==> src/rtl/ac_ir_ctrl_if.sv <==
// Bundles the controller's register-block strobes, status inputs and memory handshake.
// master: the accumulator/IR controller.  slave: register block + memory.
interface ac_ir_ctrl_if;
    logic [2:0]  opcode;
    logic        i_flag;
    logic        o_flag;
    logic [17:0] bus_in;
    logic        mem_ack;
    logic        read_inpr_en;
    logic        write_outr_en;
    logic        read_ac_en;
    logic        write_ac_en;
    logic        read_ir_en;
    logic        write_ir_en;
    logic        in_sel;
    logic        mem_req;
    logic        mem_we;
    logic [14:0] mem_addr;

    modport master (
        input  opcode, i_flag, o_flag, bus_in, mem_ack,
        output read_inpr_en, write_outr_en, read_ac_en, write_ac_en, read_ir_en, write_ir_en,
        output in_sel, mem_req, mem_we, mem_addr
    );

    modport slave (
        output opcode, i_flag, o_flag, bus_in, mem_ack,
        input  read_inpr_en, write_outr_en, read_ac_en, write_ac_en, read_ir_en, write_ir_en,
        input  in_sel, mem_req, mem_we, mem_addr
    );
endinterface

==> src/rtl/ac_ir_ctrl.sv <==
// Accumulator/IR sequencer: fetches 18-bit words {opcode[2:0], operand[14:0]} and drives the
// register-block strobes and memory handshake.  Optional I/O wait timeout is compiled in when
// AC_IR_CTRL_TIMEOUT_EN is defined; otherwise INW/OUTW wait indefinitely.
module ac_ir_ctrl #(
    parameter logic [14:0] PC_RESET   = 15'd0,
    parameter int unsigned IO_TIMEOUT = 255
) (
    input  logic         clk,
    input  logic         rst,
    ac_ir_ctrl_if.master bus,
    output logic [14:0]  o_pc,
    output logic         o_halted,
    output logic         o_timeout_err
);

    localparam logic [3:0] StFetch = 4'd0;
    localparam logic [3:0] StOpw1  = 4'd1;
    localparam logic [3:0] StOpw2  = 4'd2;
    localparam logic [3:0] StRdir  = 4'd3;
    localparam logic [3:0] StAddr  = 4'd4;
    localparam logic [3:0] StRdac  = 4'd5;
    localparam logic [3:0] StMemrd = 4'd6;
    localparam logic [3:0] StMemwr = 4'd7;
    localparam logic [3:0] StInw   = 4'd8;
    localparam logic [3:0] StInrd  = 4'd9;
    localparam logic [3:0] StInwr  = 4'd10;
    localparam logic [3:0] StOutw  = 4'd11;
    localparam logic [3:0] StOutrd = 4'd12;
    localparam logic [3:0] StOutwr = 4'd13;
    localparam logic [3:0] StHalt  = 4'd14;

    logic [3:0]  r_state, w_state_nxt;
    logic [14:0] r_pc, w_pc_nxt;
    logic [14:0] r_operand, w_operand_nxt;
    logic        w_unused_bus;

    // Opcode bits of bus_in arrive separately on the opcode port.
    assign w_unused_bus = ^bus.bus_in[17:15];

`ifdef AC_IR_CTRL_TIMEOUT_EN
    logic [31:0] r_tmo_cnt;
    logic        r_timeout_err;
    logic        w_tmo_hit;
    logic        w_io_wait;

    assign w_tmo_hit = (r_tmo_cnt == IO_TIMEOUT - 1);
    assign w_io_wait = ((r_state == StInw) && !bus.i_flag) || ((r_state == StOutw) && !bus.o_flag);

    // Wait-cycle counter and sticky timeout flag; counter clears whenever not waiting.
    always_ff @(posedge clk) begin
        if (rst) begin
            r_tmo_cnt     <= '0;
            r_timeout_err <= 1'b0;
        end else if (w_io_wait) begin
            if (w_tmo_hit) begin
                r_tmo_cnt     <= '0;
                r_timeout_err <= 1'b1;
            end else begin
                r_tmo_cnt <= r_tmo_cnt + 32'd1;
            end
        end else begin
            r_tmo_cnt <= '0;
        end
    end

    assign o_timeout_err = r_timeout_err;
`else
    logic w_unused_tmo;
    assign w_unused_tmo  = (IO_TIMEOUT != 0);
    assign o_timeout_err = 1'b0;
`endif

    // Sequencer state, program counter and operand latch.
    always_ff @(posedge clk) begin
        if (rst) begin
            r_state   <= StFetch;
            r_pc      <= PC_RESET;
            r_operand <= '0;
        end else begin
            r_state   <= w_state_nxt;
            r_pc      <= w_pc_nxt;
            r_operand <= w_operand_nxt;
        end
    end

    // Next-state, PC and operand update.
    always_comb begin
        w_state_nxt   = r_state;
        w_pc_nxt      = r_pc;
        w_operand_nxt = r_operand;
        case (r_state)
            StFetch: begin
                if (bus.mem_ack) begin
                    w_pc_nxt    = r_pc + 15'd1;
                    w_state_nxt = StOpw1;
                end
            end
            StOpw1: w_state_nxt = StOpw2;
            StOpw2: w_state_nxt = StRdir;
            StRdir: w_state_nxt = StAddr;
            StAddr: begin
                // bus_in holds the IR word read in StRdir
                w_operand_nxt = bus.bus_in[14:0];
                case (bus.opcode)
                    3'd1:    w_state_nxt = StMemrd;
                    3'd2:    w_state_nxt = StRdac;
                    3'd3:    w_state_nxt = StInw;
                    3'd4:    w_state_nxt = StOutw;
                    3'd5: begin
                        w_pc_nxt    = bus.bus_in[14:0];
                        w_state_nxt = StFetch;
                    end
                    3'd6:    w_state_nxt = StHalt;
                    default: w_state_nxt = StFetch;
                endcase
            end
            StRdac:  w_state_nxt = StMemwr;
            StMemrd: if (bus.mem_ack) w_state_nxt = StFetch;
            StMemwr: if (bus.mem_ack) w_state_nxt = StFetch;
            StInw: begin
                if (bus.i_flag) w_state_nxt = StInrd;
`ifdef AC_IR_CTRL_TIMEOUT_EN
                else if (w_tmo_hit) w_state_nxt = StFetch;
`endif
            end
            StInrd:  w_state_nxt = StInwr;
            StInwr:  w_state_nxt = StFetch;
            StOutw: begin
                if (bus.o_flag) w_state_nxt = StOutrd;
`ifdef AC_IR_CTRL_TIMEOUT_EN
                else if (w_tmo_hit) w_state_nxt = StFetch;
`endif
            end
            StOutrd: w_state_nxt = StOutwr;
            StOutwr: w_state_nxt = StFetch;
            StHalt:  w_state_nxt = StHalt;
            default: w_state_nxt = StFetch;
        endcase
    end

    // Strobe and memory decode; everything is forced low during the reset cycle.
    always_comb begin
        bus.read_inpr_en  = 1'b0;
        bus.write_outr_en = 1'b0;
        bus.read_ac_en    = 1'b0;
        bus.write_ac_en   = 1'b0;
        bus.read_ir_en    = 1'b0;
        bus.write_ir_en   = 1'b0;
        bus.in_sel        = 1'b0;
        bus.mem_req       = 1'b0;
        bus.mem_we        = 1'b0;
        bus.mem_addr      = '0;
        if (!rst) begin
            case (r_state)
                StFetch: begin
                    bus.mem_req     = 1'b1;
                    bus.mem_addr    = r_pc;
                    bus.write_ir_en = bus.mem_ack;
                end
                StRdir:  bus.read_ir_en = 1'b1;
                StRdac:  bus.read_ac_en = 1'b1;
                StMemrd: begin
                    bus.mem_req     = 1'b1;
                    bus.mem_addr    = r_operand;
                    bus.write_ac_en = bus.mem_ack;
                end
                StMemwr: begin
                    bus.mem_req  = 1'b1;
                    bus.mem_we   = 1'b1;
                    bus.mem_addr = r_operand;
                end
                StInrd:  bus.read_inpr_en = 1'b1;
                StInwr: begin
                    bus.write_ac_en = 1'b1;
                    bus.in_sel      = 1'b1;
                end
                StOutrd: bus.read_ac_en = 1'b1;
                StOutwr: begin
                    bus.write_outr_en = 1'b1;
                    bus.in_sel        = 1'b1;
                end
                default: ;
            endcase
        end
    end

    assign o_pc     = r_pc;
    assign o_halted = (r_state == StHalt);

endmodule

==> src/flat_wrapper.sv <==
// flat-port wrapper written by rule: the top's interface ports become plain ports
module ac_ir_ctrl_flat 
#(
    parameter logic [14:0] PC_RESET   = 15'd0,
    parameter int unsigned IO_TIMEOUT = 255
)
  (clk, rst, o_pc, o_halted, o_timeout_err, bus_opcode, bus_i_flag, bus_o_flag, bus_bus_in, bus_mem_ack, bus_read_inpr_en, bus_write_outr_en, bus_read_ac_en, bus_write_ac_en, bus_read_ir_en, bus_write_ir_en, bus_in_sel, bus_mem_req, bus_mem_we, bus_mem_addr);
  ac_ir_ctrl_if bus_i ();
  input  logic clk;
  input  logic rst;
  output logic [14:0] o_pc;
  output logic o_halted;
  output logic o_timeout_err;
  input wire logic [$bits(bus_i.opcode)-1:0] bus_opcode;
  input wire logic [$bits(bus_i.i_flag)-1:0] bus_i_flag;
  input wire logic [$bits(bus_i.o_flag)-1:0] bus_o_flag;
  input wire logic [$bits(bus_i.bus_in)-1:0] bus_bus_in;
  input wire logic [$bits(bus_i.mem_ack)-1:0] bus_mem_ack;
  output wire logic [$bits(bus_i.read_inpr_en)-1:0] bus_read_inpr_en;
  output wire logic [$bits(bus_i.write_outr_en)-1:0] bus_write_outr_en;
  output wire logic [$bits(bus_i.read_ac_en)-1:0] bus_read_ac_en;
  output wire logic [$bits(bus_i.write_ac_en)-1:0] bus_write_ac_en;
  output wire logic [$bits(bus_i.read_ir_en)-1:0] bus_read_ir_en;
  output wire logic [$bits(bus_i.write_ir_en)-1:0] bus_write_ir_en;
  output wire logic [$bits(bus_i.in_sel)-1:0] bus_in_sel;
  output wire logic [$bits(bus_i.mem_req)-1:0] bus_mem_req;
  output wire logic [$bits(bus_i.mem_we)-1:0] bus_mem_we;
  output wire logic [$bits(bus_i.mem_addr)-1:0] bus_mem_addr;
  assign bus_i.opcode = bus_opcode;
  assign bus_i.i_flag = bus_i_flag;
  assign bus_i.o_flag = bus_o_flag;
  assign bus_i.bus_in = bus_bus_in;
  assign bus_i.mem_ack = bus_mem_ack;
  assign bus_read_inpr_en = bus_i.read_inpr_en;
  assign bus_write_outr_en = bus_i.write_outr_en;
  assign bus_read_ac_en = bus_i.read_ac_en;
  assign bus_write_ac_en = bus_i.write_ac_en;
  assign bus_read_ir_en = bus_i.read_ir_en;
  assign bus_write_ir_en = bus_i.write_ir_en;
  assign bus_in_sel = bus_i.in_sel;
  assign bus_mem_req = bus_i.mem_req;
  assign bus_mem_we = bus_i.mem_we;
  assign bus_mem_addr = bus_i.mem_addr;
  ac_ir_ctrl #(.PC_RESET(PC_RESET), .IO_TIMEOUT(IO_TIMEOUT)) u_core (.clk(clk), .rst(rst), .bus(bus_i), .o_pc(o_pc), .o_halted(o_halted), .o_timeout_err(o_timeout_err));
endmodule
==> config.mk <==
export PLATFORM = asap7
export DESIGN_NAME = ac_ir_ctrl_flat
export DESIGN_NICKNAME = d
export VERILOG_FILES = /design/src/rtl/ac_ir_ctrl_if.sv /design/src/rtl/ac_ir_ctrl.sv /design/src/flat_wrapper.sv
export SDC_FILE = /design/constraint.sdc
export NUM_CORES = 1
export LEC_CHECK = 0
export ABC_AREA = 1
export BUFFER_PORTS_ARGS = -buffer_cell BUFx2_ASAP7_75t_R
export CAP_MARGIN = 20
export CELL_PAD_IN_SITES_DETAIL_PLACEMENT = 0
export CELL_PAD_IN_SITES_GLOBAL_PLACEMENT = 1
export CORE_ASPECT_RATIO = 1.75
export CORE_UTILIZATION = 46
export CORNER = TC
export CTS_CLUSTER_DIAMETER = 40
export DETAILED_ROUTE_END_ITERATION = 10
export HOLD_SLACK_MARGIN = 3.0
export PLACE_DENSITY = 0.95
export SLEW_MARGIN = 20
export SYNTH_ARGS = -nofsm -noshare
export SYNTH_HDL_FRONTEND = slang
export SYNTH_SLANG_ARGS = --single-unit
==> constraint.sdc <==
# times in ps, capacitances in fF
create_clock -name clk -period 450 [get_ports clk]
set_input_delay 22.5 -clock clk [delete_from_list [all_inputs] [get_ports clk]]
set_output_delay 22.5 -clock clk [all_outputs]
set_load 2 [all_outputs]
==> reports/qor.txt <==
Post-Syn Area per Cell - 0.114 um2
final core utilization - 56.1%
post-CTS sizing - 0
TritonCTS clock tree - done
Psw - 263 uW
DRT Pass-1 Iters - 2
Vias/cell - 6.14
internal power - 280 uW
HPWL after detailed placement - 656 um
Top Ports - 67
die area - 127 um2
status - finished clean
clock power share - 9.9%
Horiz. Die Dim - 8.96 um
fmax - 2.72 GHz
worst vdd ir - 2610 uV
Crit path largest cell delay - 85 ps
synth top area cells - DFFHQNx1, NAND2x1, AOI21x1
CP delay by family, top - simple AND/OR/NAND/NOR gates
WHS - 6.75 ps
# setup viols final - 0
leading area contributor after synthesis - DFFHQNx1
Starting Density - 47.5%
Post-synth ARST share - 0%
Sw Share - 48.5%
critical path data required time - 428 ps
crit-path cells - NAND2x2 > NOR2x1 > INVx2 > OAI22x1 > AND2x2 > BUFx2
num rows - 44
global-route wire length before repair - 1.37 mm
Cells after Synth - 343
vias after detailed routing - 3045
cts bufs inserted - 5
Pwr per Cell Area - 11800 nW/um2
CP Max Fanout - 13
area added between synthesis and finish - 18.1%
vias in the first global route - 3088
Total Neg Setup Slack - 0 ps
Tightest Hold Check Type - input port to register
CP Capture Type - output port
Final Skew - 3.04 ps
Worst setup SP type - register
DRC errors left - 0
Clock Tree Root - BUFx4
RePlAce Congestion - 0.541
Stages on worst setup path - 6
antenna cells - 0
top_reg_cell synth - DFFHQNx1
H-tree levels - 2
CTS Buffer Depth - 2
max_cap viols - 0
worst hold path cell count - 4
Worst-Skew Late Latency - 55 ps
Mapped Area - 39.0 um2
min cycle time layout - 368 ps
Setup Buffers After CTS - 0
WS Path Type - register to output port
Reg clk slew, reported paths - 20 ps
RSZ-0062 raised after global routing - no
Bufs and invs on worst path - 2
Final Max Tran Viols - 0
antenna-violating nets left - 0
CTS Sinks - 34
slowest CP cell - DFFHQNx1
total power - 543 uW
Final #Nets - 434
worst path arrival time - 346 ps
Worst slew margin - 50.8%
Reg power frac - 31.4%
core area - 82.1 um2
Comb pwr share - 58.7%
Final Hold Vio Count - 0
GRT overflow - 0
gr usage total - 8.61%
Netlist cell types - 28
largest net degree at the start of global routing - 23
Port Buffers - 62
Yosys reg bits - 34
Syn. warnings - 1
R2R cell count - 7
share of layout cells above drive strength 1 - 34.6%
post-route clock period utilization - 81.8%
initial DRC count - 35
count of hold-fix buffers inserted at cts - 11
Chip Height - 14.2 um
post-DR wirelength/cell - 1.71 um
Seq/Total Area, Yosys - 25.4%
worst slew pin tran - 157 ps
share of the synthesized area in the top cell type - 25.4%
Synthesized Nets - 369
final WL - 848 um
Lkg Pwr - 40.2 nW
-- through the flow --
step | worst slack, ps | instance area (um2) | std cells
after floorplan | 195 | 39.0 | 343
after global placement | 98.3 | 44.6 | 478
after detailed placement | 92.2 | 44.6 | 478
after CTS | 86.6 | 46.0 | 496
after global routing | 73.1 | 46.0 | 496
final | 82.0 | 46.0 | 496
-- per-layer routing --
metal / track usage (%) / wire length [um]
M7: 0 / 0
M2: 15.1 / 257
M5: 2.99 / 36
M4: 2.76 / 78
M6: 0 / 0
M3: 20.3 / 476
-- worst paths after layout --
kind | start | endpoint | slack, ps
setup / recovery | u_core.r_state[0] | bus_mem_addr[1] | 82
hold / removal | bus_bus_in[4] | u_core.o_pc[4] | 7
setup reg to reg | u_core.r_state[0] | u_core.o_pc[12] | 88
hold reg to reg | u_core.r_operand[2] | u_core.r_operand[2] | 70
-- synthesized netlist by cell type (9+ instances only) --
library cell,count
AO32x1,11
BUFx2,12
NAND2x1,55
AND2x2,27
DFFHQNx1,34
NOR2x1,40
AOI21x1,32
AND3x1,12
OAI21x1,18
OA21x2,13
AO21x1,9
INVx1,37
-- flip-flops by register name, summed over array words and instances, names as in the netlist --
register,count
u_core.r_state,4
u_core.o_pc,15
u_core.r_operand,15
-- kinds of logic (layout without fill, tap and decap cells) --
group	count (synthesis)	count (layout)	share of synthesized area [%]
compound gates	92	92	27.3
xor+xnor	6	6	2.47
buf+inv	62	127	9.91
flops	34	34	25.4
other cells	1	1	0.112
simple gates	148	148	34.8
-- worst min-delay path: stages --
cell and delay, ps:
BUFx2 15, AND3x1 19, AOI21x1 11, AOI21x1 9
-- power groups by stage --
stage	combinational [mW]	sequential, mW	clock [mW]
global route	0.335	0.173	0.0563
detailed placement	0.317	0.175	0
global placement	0.313	0.174	0
floorplan	0.291	0.160	0
CTS	0.320	0.170	0.0544
finish	0.319	0.170	0.0538
-- layout make-up --
cell class | instances | area, um2
clock buffer | 7 | 0.656
fill | 478 | 36.1
inverter | 41 | 1.85
multi-input combinational | 246 | 25.2
sequential | 34 | 9.91
tap | 88 | 2.57
tie | 1 | 0.0437
timing repair buffer | 79 | 5.85
-- placed cells by master, fill, tap and decap left out, types with 5 or more instances in the layout --
cell type	count
AOI21x1	32
OA21x2	13
DFFHQNx1	34
NAND2x1	55
NOR2x1	40
AO32x1	11
BUFx3	6
AND2x2	27
AND3x1	12
BUFx2	75
AO21x1	9
BUFx4	5
XOR2x2	6
NAND3x1	5
INVx1	37
OAI21x1	18
Power figures use the tool's default switching activity.
